[config.mk]
export PLATFORM = asap7
export DESIGN_NAME = popcount_stream_acc
export DESIGN_NICKNAME = d
export VERILOG_FILES = /design/src/rtl/popcount_pkg.sv /design/src/rtl/popcount_tree.sv /design/src/rtl/popcount_stream_acc.sv
export SDC_FILE = /design/constraint.sdc
export NUM_CORES = 1
export LEC_CHECK = 0
export ABC_CLOCK_PERIOD_IN_PS = 1810
export BUFFER_PORTS_ARGS = -buffer_cell BUFx3_ASAP7_75t_R
export CORE_MARGIN = 1
export CORE_UTILIZATION = 62
export CORNER = TC
export CTS_CLUSTER_SIZE = 25
export DETAILED_ROUTE_END_ITERATION = 10
export GPL_TIMING_DRIVEN = 0
export PLACE_DENSITY = 0.87
export SLEW_MARGIN = 15
export SYNTH_ARGS = -nofsm -noshare
export SYNTH_HDL_FRONTEND = slang
export SYNTH_HIERARCHICAL = 1
export SYNTH_MINIMUM_KEEP_SIZE = 0
export SYNTH_SLANG_ARGS = --single-unit
[constraint.sdc]
# times in ps, capacitances in fF
create_clock -name clk -period 1810 [get_ports clk]
set_input_delay 271.5 -clock clk [delete_from_list [all_inputs] [get_ports clk]]
set_output_delay 271.5 -clock clk [all_outputs]
set_load 1 [all_outputs]
[src/rtl/popcount_pkg.sv]
// Shared types and width helpers for the streaming popcount accumulator.
// Latency: n/a (types and constant functions only).
// Backpressure: n/a.
package popcount_pkg;

  typedef enum logic [1:0] {
    IDLE  = 2'd0,
    ACCUM = 2'd1,
    DONE  = 2'd2
  } state_t;

  function automatic int clog2(input int value);
    return $clog2(value);
  endfunction

  // Result width: enough bits for every bit of a full-length vector being set.
  function automatic int cnt_w(input int width, input int max_beats);
    return clog2(width * max_beats + 1);
  endfunction

  // Beat counter has to be able to hold MAX_BEATS itself.
  function automatic int beat_cnt_w(input int max_beats);
    return clog2(max_beats + 1);
  endfunction

endpackage

[src/rtl/popcount_tree.sv]
// Exact combinational popcount built as a recursive tree of half/full adders.
// Latency: 0 cycles (pure combinational).
// Backpressure: none; output follows input.
module popcount_tree
  import popcount_pkg::*;
#(
  parameter int WIDTH = 22,
  localparam int OUT_W = clog2(WIDTH + 1)
) (
  input  logic [WIDTH-1:0] in_bits,
  output logic [OUT_W-1:0] out_cnt
);

  // Leaves are single bits, half adders or full adders; larger inputs split
  // in two and the partial counts are summed, giving a balanced tree.
  generate
    if (WIDTH == 1) begin : g_leaf1
      assign out_cnt = in_bits;
    end else if (WIDTH == 2) begin : g_half_add
      assign out_cnt = {in_bits[1] & in_bits[0], in_bits[1] ^ in_bits[0]};
    end else if (WIDTH == 3) begin : g_full_add
      assign out_cnt = {(in_bits[0] & in_bits[1]) | (in_bits[2] & (in_bits[0] ^ in_bits[1])),
                        in_bits[0] ^ in_bits[1] ^ in_bits[2]};
    end else begin : g_split
      localparam int LO_W  = WIDTH / 2;
      localparam int HI_W  = WIDTH - LO_W;
      localparam int LO_CW = clog2(LO_W + 1);
      localparam int HI_CW = clog2(HI_W + 1);
      logic [LO_CW-1:0] lo_cnt;
      logic [HI_CW-1:0] hi_cnt;

      popcount_tree #(.WIDTH(LO_W)) u_lo (
        .in_bits (in_bits[LO_W-1:0]),
        .out_cnt (lo_cnt)
      );
      popcount_tree #(.WIDTH(HI_W)) u_hi (
        .in_bits (in_bits[WIDTH-1:LO_W]),
        .out_cnt (hi_cnt)
      );

      assign out_cnt = OUT_W'(lo_cnt) + OUT_W'(hi_cnt);
    end
  endgenerate

endmodule

[src/rtl/popcount_stream_acc.sv]
// Accumulates popcount over a multi-beat vector (exact or LSB-truncated) and reports count + fire bit.
// Latency: result valid the cycle after the last beat is accepted; all outputs registered.
// Backpressure: in_ready drops while a result is held; released the cycle after out handshake.
module popcount_stream_acc
  import popcount_pkg::*;
#(
  parameter int WIDTH        = 22,
  parameter int MAX_BEATS    = 4,
  parameter int APPROX_SHIFT = 1,
  localparam int CNT_W       = cnt_w(WIDTH, MAX_BEATS)
) (
  input  logic             clk,
  input  logic             rst_n,
  input  logic             in_valid,
  output logic             in_ready,
  input  logic [WIDTH-1:0] in_data,
  input  logic             in_last,
  input  logic             in_approx,
  input  logic [CNT_W-1:0] in_thresh,
  output logic             out_valid,
  input  logic             out_ready,
  output logic [CNT_W-1:0] out_count,
  output logic             out_fire,
  output logic             out_trunc
);

  localparam int PC_W = clog2(WIDTH + 1);
  localparam int BC_W = beat_cnt_w(MAX_BEATS);

  state_t           state_q,     state_d;
  logic [CNT_W-1:0] acc_q,       acc_d;
  logic [BC_W-1:0]  beat_cnt_q,  beat_cnt_d;
  logic             approx_q,    approx_d;
  logic [CNT_W-1:0] thresh_q,    thresh_d;
  logic [CNT_W-1:0] out_count_q, out_count_d;
  logic             out_fire_q,  out_fire_d;
  logic             out_trunc_q, out_trunc_d;

  logic [PC_W-1:0]  pc;
  logic             first_beat;
  logic             mode;
  logic [CNT_W-1:0] thresh_eff;
  logic [CNT_W-1:0] term;
  logic [CNT_W-1:0] acc_sum;
  logic [BC_W-1:0]  beat_inc;
  logic             reached_max;

  popcount_tree #(.WIDTH(WIDTH)) u_tree (
    .in_bits (in_data),
    .out_cnt (pc)
  );

  // Per-beat term and running sums; the first beat uses live mode/threshold
  // because they are only being latched on that same edge.
  always_comb begin
    first_beat  = (state_q == IDLE);
    mode        = first_beat ? in_approx : approx_q;
    thresh_eff  = first_beat ? in_thresh : thresh_q;
    term        = mode ? ((CNT_W'(pc) >> APPROX_SHIFT) << APPROX_SHIFT) : CNT_W'(pc);
    acc_sum     = (first_beat ? '0 : acc_q) + term;
    beat_inc    = (first_beat ? '0 : beat_cnt_q) + BC_W'(1);
    reached_max = (beat_inc == BC_W'(MAX_BEATS));
  end

  // Next-state, accumulator and result capture.
  always_comb begin
    state_d     = state_q;
    acc_d       = acc_q;
    beat_cnt_d  = beat_cnt_q;
    approx_d    = approx_q;
    thresh_d    = thresh_q;
    out_count_d = out_count_q;
    out_fire_d  = out_fire_q;
    out_trunc_d = out_trunc_q;
    case (state_q)
      IDLE, ACCUM: begin
        if (in_valid) begin
          acc_d      = acc_sum;
          beat_cnt_d = beat_inc;
          if (first_beat) begin
            approx_d = in_approx;
            thresh_d = in_thresh;
          end
          if (in_last || reached_max) begin
            state_d     = DONE;
            out_count_d = acc_sum;
            out_fire_d  = (acc_sum >= thresh_eff);
            out_trunc_d = reached_max && !in_last;
          end else begin
            state_d = ACCUM;
          end
        end
      end
      DONE: begin
        if (out_ready) begin
          state_d    = IDLE;
          acc_d      = '0;
          beat_cnt_d = '0;
        end
      end
      default: state_d = IDLE;
    endcase
  end

  // State and datapath registers; reset discards any partial vector or pending result.
  always_ff @(posedge clk or negedge rst_n) begin
    if (!rst_n) begin
      state_q     <= IDLE;
      acc_q       <= '0;
      beat_cnt_q  <= '0;
      approx_q    <= 1'b0;
      thresh_q    <= '0;
      out_count_q <= '0;
      out_fire_q  <= 1'b0;
      out_trunc_q <= 1'b0;
    end else begin
      state_q     <= state_d;
      acc_q       <= acc_d;
      beat_cnt_q  <= beat_cnt_d;
      approx_q    <= approx_d;
      thresh_q    <= thresh_d;
      out_count_q <= out_count_d;
      out_fire_q  <= out_fire_d;
      out_trunc_q <= out_trunc_d;
    end
  end

  assign in_ready  = (state_q != DONE);
  assign out_valid = (state_q == DONE);
  assign out_count = out_count_q;
  assign out_fire  = out_fire_q;
  assign out_trunc = out_trunc_q;

endmodule

==> results of run 1 <==
==> cell families after synthesis <==
kind of cell / after synthesis / synth area share
AO/OA/AOI/OAI: 79 / 0.228
XOR/XNOR: 25 / 0.107
adder cells (fa/ha/maj): 18 / 0.0865
buffers and inverters: 67 / 0.0932
flip-flops: 29 / 0.281
other: 1 / 0.00112
AND/OR/NAND/NOR: 87 / 0.203
==> state kept, by name, summed over array words and instances, names as in the netlist <==
signal,cells
thresh_q,7
out_fire,1
acc_q,7
approx_q,1
out_trunc,1
beat_cnt_q,3
out_count,7
state_q,2
==> worst max-delay path, cell delays in order <==
cell and delay (ps):
BUFx3 16, FAx1 60, INVx3 17, AND2x2 24, FAx1 39, INVx1 20, INVx1 19, FAx1 104
FAx1 61, INVx1 19, MAJx2 31, MAJx2 34, XOR2x2 28, OR3x1 27, OA211x2 42, OR4x1 39
AO21x1 25, NAND3x1 24, AO221x1 33, OA222x2 33
==> final cells by class <==
| type | count | area share |
|---|---|---|
| tap | 58 | 0.0364 |
| multi-input combinational | 209 | 0.525 |
| inverter | 55 | 0.0593 |
| sequential | 29 | 0.237 |
| buffer | 12 | 0.0191 |
| timing repair buffer | 44 | 0.0828 |
| clock buffer | 7 | 0.0132 |
| tie | 29 | 0.0273 |
==> cells in the final DEF (no fill, tap or decap), types with 3 or more instances in the layout <==
master,count
OAI22x1,3
AOI21x1,9
OR4x1,3
AO22x1,3
OAI21x1,7
BUFx2,17
AO21x1,27
BUFx3,45
AND2x2,21
AND4x1,5
AND3x1,6
XNOR2x2,8
AO221x1,3
INVx3,12
XOR2x1,6
TIEHIx1,29
OA211x2,3
NAND2x1,22
OR3x1,5
MAJx2,4
OA21x2,14
FAx1,14
OR2x2,3
DFFASRHQNx1,29
XNOR2x1,5
NOR2x1,18
INVx1,43
XOR2x2,6
==> worst min-delay path by stage <==
stage	start	endpoint	slack (ps)	cells after the start
2_1_floorplan	out_count[0]	out_count[0]	56	1
3_3_place_gp	out_count[0]	out_count[0]	58	1
3_5_place_dp	out_count[0]	out_count[0]	59	1
4_1_cts	out_count[0]	out_count[0]	58	1
5_1_grt	out_count[0]	out_count[0]	60	1
6_report	out_count[0]	out_count[0]	57	1
==> layer usage <==
metal  up-vias  track usage  share of wire
M1        1073            -              -
M2        1531        0.186           0.33
M3         167        0.191           0.52
M4          40       0.0252          0.095
M5           0       0.0380          0.052
M6           0            0              0
M7           -            0              0
==> where the power goes <==
group	internal, mW	leakage [nW]	switching, mW
registers	0.0264	4.97	0.00630
logic	0.0779	26.2	0.0739
clock network	0.00517	0.648	0.00607
total	0.109	31.9	0.0863
==> per-stage QoR <==
step | std cells | total power, mW | setup WS, ps | cell area (um^2) | hold WS, ps
2_1_floorplan | 334 | 0.167 | 884 | 40.3 | 56.1
3_3_place_gp | 436 | 0.182 | 833 | 45.9 | 57.9
3_5_place_dp | 436 | 0.185 | 816 | 45.9 | 58.8
4_1_cts | 443 | 0.196 | 871 | 46.5 | 57.6
5_1_grt | 443 | 0.203 | 848 | 46.5 | 60.3
6_report | 443 | 0.196 | 872 | 46.5 | 57.5
==> reports/qor.yml, run 1 <==
final_layout:
  drive_above_1_share: 0.371
  finish.utilization: 0.753
  multi_input_area_um2: 24.4
  nets: 434
  syn_to_final_growth_pct: 18.9
  antennaDiodeCount: 0
  fillers: 331
  regArea_um2: 11.0
placement:
  gp_congestion: 0.524
  dp_hpwl_um: 567
  io_buffers: 44
routing:
  vias: 2811
  first_pass_iters: 2
  post_drt_wl_per_cell_um: 1.52
  avgViaCountPerCell: 6.35
  wl_m2_um: 221
  ant_nets: 0
  finalWirelength_um: 672
  m3_wirelength_um: 350
  drt_iter0_markers: 48
  drc: 0
  wl_m4_um: 64
outcome:
  status: "complete, no violations"
timing:
  finClkSkew_ps: 4.08
  setup_viol: 0
  rsz0062_at_grt: "no"
  timing.fmax_mhz: 1070
  hold_violations: 0
  fin_crit_ps: 938
  period_share: 0.518
  max-slew-margin-rel: 0.570
  final_max_slew_viol_count: 0
  tightest_slew_ps: 138
  timing.setup.tns_ps: 0
die:
  die_w_um: 9.94
  rows: 29
  core_um2: 61.7
  start_util: 0.633
  die_h_um: 9.94
  io_pins: 46
  dieArea_um2: 98.8
synth:
  synth_cell_type_count: 37
  synth_area_leaders: "DFFASRHQNx1 (28%), FAx1 (7.3%), AO21x1 (6.0%)"
  syn_area_um2: 39.1
  synthCells: 306
  ys_top_cells_by_count: "INVx1 (43), DFFASRHQNx1 (29), AO21x1 (27), NAND2x1 (22), AND2x2 (21)"
  synth_ff_type: "DFFASRHQNx1"
  synth-seq-cells: 29
  synth-seq-area-share: 0.281
  yosys.area.top_type_share: 0.281
  postSynth.asyncResetShare: 1.00
  avgSynthCellArea_um2: 0.128
  yosys.area.top_type: "DFFASRHQNx1"
  yosysWarnings: 47
  synth.most_common_cell: "INVx1"
setup_path:
  crit_arrival_ps: 970
  critPathMaxFanout: 4
  r2r_slack_ps: 1325
  r2r_start: "state_q[1]"
  cp.required_ps: 1842
  crit_end: "out_fire"
  r2r_end: "out_fire"
  startpoint_type: "input pin"
  crit_type: "input pin to register"
  worst_setup_path_end_kind: "register"
  critical_path.startpoint: "in_data[19]"
  worst-r2r-cell-count: 9
global_routing:
  grt_usage: 0.0902
  grt_pass1_vias: 2818
  grt_overflow: 0
  grt_max_degree: 30
  grt_first_pass_wirelength_um: 1160
run:
  drv_cap: 0
clock_network:
  clkTransAtPathRegs_ps: 27
  h-tree-depth: 2
  clk-insertion-delay-late_ps: 50
  cts.path.max_buffers: 2
  cts_resized: 0
  hold_buffers: 0
  cts_tree: "built"
  cts_made_buffers: 5
  cts_root_buf: "BUFx2"
  post-cts-setup-buffers: 0
  clock_sinks: 29
pwr:
  power.leakage_nw: 31.9
  ir_drop_v: 0.00129
  p_per_area_nw_per_um2: 4210
min_path:
  holdCritPathClass: "register to register"
Note: power is estimated with default switching activity, not from simulation.
==> run 2: changes to the inputs <==
- ABC_AREA: not set -> 1
- ABC_CLOCK_PERIOD_IN_PS: 1810 -> 850
- CORE_UTILIZATION: 62 -> 53
- PLACE_DENSITY: 0.87 -> 0.79
- clock period: 1810 -> 850 ps (I/O delays scaled with it)
==> reports/qor.yml, run 2 <==
setup_path:
  cp_cell_sequence: "BUFx3 -> FAx1 -> INVx3 -> AND2x2 -> FAx1 -> INVx1 -> INVx3 -> FAx1 -> FAx1 -> INVx1 -> FAx1 -> AND2x2 -> AOI21x1 -> OAI21x1 -> NOR2x1 -> NOR2x1 -> NAND2x1 -> OAI21x1 -> OAI21x1"
  startpoint_type: "input pin"
  cp.required_ps: 882  # -960 ps
  crit_arrival_ps: 795  # -174 ps
  worst-r2r-cell-count: 15  # +6
  r2r_start: "state_q[1]"
  crit_type: "input pin to register"
  critPathMaxFanout: 4  # unchanged
  r2r_end: "out_fire"
  r2r_slack_ps: 382  # -942 ps
  cp_slowest_cell: "FAx1"
  cp_slowest_stage_delay_ps: 108  # +5 ps
  cp_common_cell: "FAx1"
  worst_setup_path_end_kind: "register"
  cp.depth: 19  # -5.0%
  crit_family: "adder cells"
  cp_num_buf_inv: 5  # unchanged
die:
  core_um2: 75.1  # +22%
  die_w_um: 10.7  # +8.1%
  rows: 32  # +10%
  start_util: 0.540  # -0.0934
  io_pins: 46  # unchanged
  dieArea_um2: 115  # +17%
  die_h_um: 10.7  # +8.1%
final_layout:
  stdcell_count: 465  # +5.0%
  nets: 449  # +3.5%
  antennaDiodeCount: 0  # unchanged
  final_cell_mix: "INVx1 (54), BUFx3 (47), NOR2x1 (36), DFFASRHQNx1 (29), TIEHIx1 (29)"
  drive_above_1_share: 0.304  # -0.0672
  layout_commonest_cell: "INVx1"
  syn_to_final_growth_pct: 19.6
  fillers: 440  # +33%
  finish.utilization: 0.646  # -0.107
pwr:
  p_per_area_nw_per_um2: 8650  # +110%
  power.leakage_nw: 33.6  # +5.5%
  finalPower_mw: 0.419  # +110%
  ir_drop_v: 0.00243  # +88%
timing:
  timing.setup.tns_ps: 0  # unchanged
  setup_viol: 0  # unchanged
  timing.fmax_mhz: 1310
  period_share: 0.898
  rsz0062_at_grt: "no"
  finClkSkew_ps: 4.32  # +0.238 ps
  tightest_slew_ps: 136  # -2.05 ps
  timing.hold.ws_ps: 56.0  # -1.48 ps
  fin_crit_ps: 763
  hold_violations: 0  # unchanged
  final_max_slew_viol_count: 0  # unchanged
  max-slew-margin-rel: 0.576  # +0.00640
min_path:
  holdCritPathClass: "register to register"
  worstHoldEndpoint: "beat_cnt_q[2]"
  hp-start: "beat_cnt_q[2]"
  hold_path_depth: 1  # unchanged
clock_network:
  cts.path.max_buffers: 2  # unchanged
  clkTransAtPathRegs_ps: 28  # about the same
  cts_tree: "built"
  cts_made_buffers: 5  # unchanged
  clk-insertion-delay-late_ps: 50  # about the same
  post-cts-setup-buffers: 0  # unchanged
  hold_buffers: 0  # unchanged
  h-tree-depth: 2  # unchanged
  clock_sinks: 29  # unchanged
  cts_root_buf: "BUFx2"
  cts_resized: 0  # unchanged
outcome:
  status: "complete, no violations"
placement:
  dp_hpwl_um: 573  # +1.1%
  io_buffers: 45  # +2.3%
  placedCellCount: 457  # +4.8%
  gp_congestion: 0.533  # +1.7%
routing:
  avgViaCountPerCell: 5.71  # -10%
  vias: 2654  # -5.6%
  post_drt_wl_per_cell_um: 1.41  # -7.3%
  first_pass_iters: 3  # +1
  drc: 0  # unchanged
  finalWirelength_um: 654  # -2.7%
  ant_nets: 0  # unchanged
  drt_iter0_markers: 58  # +21%
synth:
  synth-seq-cells: 29  # unchanged
  synth.most_common_cell: "INVx1"
  yosys.area.top_type: "DFFASRHQNx1"
  yosysWarnings: 47  # unchanged
  synth_area_leaders: "DFFASRHQNx1 (27%), NOR2x1 (7.8%), FAx1 (7.0%)"
  synth_cell_type_count: 32  # -14%
  avgSynthCellArea_um2: 0.127  # -0.81%
  synth_ff_type: "DFFASRHQNx1"
  ys_top_cells_by_count: "INVx1 (54), NOR2x1 (36), DFFASRHQNx1 (29), AO21x1 (24), AOI21x1 (24)"
  synth-seq-area-share: 0.271  # -0.0101
  syn_area_um2: 40.5  # +3.7%
  yosys.area.top_type_share: 0.271  # -0.0101
  synthCells: 320  # +4.6%
  postSynth.asyncResetShare: 1.00  # unchanged
global_routing:
  grt_pass1_vias: 2757  # -2.2%
  grt_first_pass_wirelength_um: 1140  # -1.9%
  grt_overflow: 0  # unchanged
  grt_use_m3: 0.161  # -0.0293
  gr-usage-m4: 0.0280  # +0.00275
  top_usage_layer: "M2"
  globalRoutem2Util: 0.164  # -0.0212
  grt_usage: 0.0770  # -0.0132
  grt_max_degree: 30  # unchanged
run:
  drv_cap: 0  # unchanged
run 2: cell types whose count changed after synthesis, sizes merged, moves of 10 or more:
cell	delta
AOI21	+15
INV	+18
NOR2	+22
OA21	-14
XNOR2	-10
XOR2	+11
run 2: worst max path at each step:
stage                startpoint  endpoint
global placement    in_data[13]  out_fire
finish              in_data[13]  out_fire
CTS                 in_data[14]  out_fire
floorplan           in_data[19]  out_fire
detailed placement  in_data[13]  out_fire
global route        in_data[13]  out_fire
run 2: logic make-up after synthesis:
family,Yosys count,share of synthesized area
compound gates,75,0.204
simple gates,93,0.227
fa+ha+maj,15,0.0737
other cells,1,0.00108
flops,29,0.271
buf+inv,81,0.115
xor+xnor,26,0.108
run 2: final cells by class:
type	count	area, um^2	area share
plain buffers	8	0.948	0.0195
clock buffers	8	0.919	0.0189
inverters	73	3.70	0.0764
multi-input cells	209	24.9	0.513
flip-flops and latches	29	11.0	0.227
well taps	64	1.87	0.0385
tie cells	29	1.27	0.0262
repair buffers	45	3.94	0.0812
run 2: per-layer routing:
metal / vias up / wire length, um
M5: 0 / 24
M6: 0 / 0
M7: - / 0
M3: 118 / 330
M2: 1440 / 232
M1: 1066 / -
M4: 30 / 66
run 2: stage by stage:
| stage | worst slack [ps] | area [um^2] |
|---|---|---|
| 6_report | 87.0 | 48.5 |
| 5_1_grt | 47.8 | 48.5 |
| 3_5_place_dp | 22.1 | 47.6 |
| 4_1_cts | 80.1 | 48.5 |
| 3_3_place_gp | 25.1 | 47.6 |
| 2_1_floorplan | 111 | 41.8 |
run 2: power by group:
part	switching, mW	internal (mW)	total [mW]
logic	0.191	0.136	0.328
registers	0.00789	0.0509	0.0588
clock network	0.0140	0.0187	0.0326
==> run 3: changes to the inputs <==
- ABC_CLOCK_PERIOD_IN_PS: 850 -> 660
- BUFFER_PORTS_ARGS: -buffer_cell BUFx3_ASAP7_75t_R -> not set
- CORE_UTILIZATION: 53 -> 58
- DONT_BUFFER_PORTS: not set -> 1
- clock period: 850 -> 660 ps (I/O delays scaled with it)
==> reports/qor.yml, run 3 (same netlist as run 2, synthesis figures left out) <==
outcome:
  status: "complete, no violations"
placement:
  placedCellCount: 408  # -11%
  dp_hpwl_um: 535  # -6.5%
  io_buffers: 0  # -100%
  dpl_worst_slack_ps: -104  # -126 ps
  gp_congestion: 0.527  # -1.2%
  dpl_cell_area_um2: 43.6  # -8.4%
timing:
  final_max_slew_viol_count: 0  # unchanged
  fin_crit_ps: 624
  setup_ws_ps: 36.3  # -50.7 ps
  finClkSkew_ps: 4.51  # +0.194 ps
  setup_viol: 0  # unchanged
  timing.fmax_mhz: 1600
  period_share: 0.945
  max-slew-margin-rel: 0.764  # +0.188
  timing.setup.tns_ps: 0  # unchanged
  tightest_slew_ps: 75.4  # -60.3 ps
  rsz0062_at_grt: "no"
  hold_violations: 0  # unchanged
die:
  rows: 30  # -6.3%
  die_w_um: 10.4  # -3.6%
  dieArea_um2: 107  # -7.0%
  die_h_um: 10.4  # -3.6%
  io_pins: 46  # unchanged
  start_util: 0.602  # +0.0622
  core_um2: 67.4  # -10%
clock_network:
  hold_buffers: 0  # unchanged
  post-cts-setup-buffers: 6  # +6
  h-tree-depth: 2  # unchanged
  cts_root_buf: "BUFx2"
  clock_sinks: 29  # unchanged
  clkTransAtPathRegs_ps: 30  # +2 ps
  cts.path.max_buffers: 2  # unchanged
  cts_tree: "built"
  clk-insertion-delay-late_ps: 50  # about the same
  cts_resized: 0  # unchanged
  cts_made_buffers: 5  # unchanged
final_layout:
  antennaDiodeCount: 0  # unchanged
  nets: 410  # -8.7%
  finish.utilization: 0.665  # +0.0194
  drive_above_1_share: 0.229  # -0.0750
  final_cell_mix: "INVx1 (54), NOR2x1 (36), DFFASRHQNx1 (29), TIEHIx1 (29)"
  stdcell_count: 422  # -9.2%
  layout_commonest_cell: "INVx1"
  postLayoutCellArea_um2: 44.8  # -7.6%
  syn_to_final_growth_pct: 10.5
setup_path:
  worst_setup_path_end_kind: "register"
  cp.required_ps: 691  # -191 ps
  startpoint_type: "input pin"
  r2r_slack_ps: 226  # -156 ps
  crit_arrival_ps: 655  # -141 ps
  crit_type: "input pin to register"
  critPathMaxFanout: 5  # +1
routing:
  finalWirelength_um: 630  # -3.7%
  drc: 0  # unchanged
  avgViaCountPerCell: 5.90  # +3.4%
  ant_nets: 0  # unchanged
  vias: 2490  # -6.2%
  drt_iter0_markers: 25  # -57%
  post_drt_wl_per_cell_um: 1.49  # +6.1%
  first_pass_iters: 3  # unchanged
run:
  drv_cap: 0  # unchanged
pwr:
  power.leakage_nw: 28.9  # -14%
  ir_drop_v: 0.00425  # +75%
  p_per_area_nw_per_um2: 12000  # +38%
global_routing:
  grt_pass1_vias: 2495  # -9.5%
  grt_max_degree: 30  # unchanged
  grt_overflow: 0  # unchanged
  grt_usage: 0.0775  # +0.000491
  grt_first_pass_wirelength_um: 1110  # -3.2%
min_path:
  holdCritPathClass: "input pin to async pin"
[run 3: cell count changes in the layout (fill, tap and decap cells not counted)]
cell / delta
BUFx3: -39
INVx3: +1
AND2x2: -1
BUFx8: -1
BUFx2: +1
AND2x4: +1
BUFx10: -1
[run 3: stage by stage]
stage / total power, mW / hold slack, ps
after floorplan: 0.453 / 55.0
after global placement: 0.476 / 56.6
after detailed placement: 0.482 / 56.9
after CTS: 0.537 / 19.2
after global routing: 0.559 / 15.4
final: 0.535 / 20.7
[run 3: cell type report]
| cell class | instances | area (um^2) |
|---|---|---|
| plain buffers | 8 | 0.948 |
| clock buffers | 7 | 0.612 |
| clock inverters | 1 | 0.0729 |
| fillers | 388 | 22.6 |
| inverters | 73 | 3.70 |
| multi-input cells | 209 | 24.9 |
| flip-flops and latches | 29 | 11.0 |
| well taps | 60 | 1.75 |
| tie cells | 29 | 1.27 |
| repair buffers | 6 | 0.525 |
[run 3: path summary, 6_finish.rpt]
path,startpoint,end,cells past startpoint
setup / recovery,in_data[2],out_fire,21
hold / removal,rst_n,out_trunc,0
setup reg to reg,state_q[1],out_fire,17
hold reg to reg,beat_cnt_q[2],beat_cnt_q[2],1
max in group asynchronous,rst_n,acc_q[0],0
min in group clk,out_ready,state_q[1],1
[run 3: where the power goes]
part,leakage [nW],switching (mW),internal (mW),total (mW)
sequential,4.67,0.0100,0.0656,0.0756
combinational,23.5,0.244,0.183,0.427
clock,0.725,0.0180,0.0148,0.0328
total,28.9,0.272,0.264,0.535
[run 3: routing by layer]
layer | vias to the layer above | global-route usage | wire [um]
M6 | 0 | 0 | 0
M1 | 991 | - | -
M2 | 1363 | 0.160 | 221
M7 | - | 0 | 0
M3 | 113 | 0.165 | 325
M4 | 23 | 0.0253 | 52
M5 | 0 | 0.0267 | 30
[run 3: critical path, cell delays in order]
cell and delay [ps]:
FAx1 60, INVx3 18, AND2x2 25, FAx1 38, INVx1 23, INVx3 14
FAx1 51, BUFx3 26, FAx1 22, INVx1 21, XOR2x1 28, BUFx2 29
XOR2x2 36, NAND2x1 18, OAI21x1 19, AOI21x1 31, XOR2x1 37, NAND2x2 15
NAND2x1 16, OAI21x1 11, OAI21x1 13
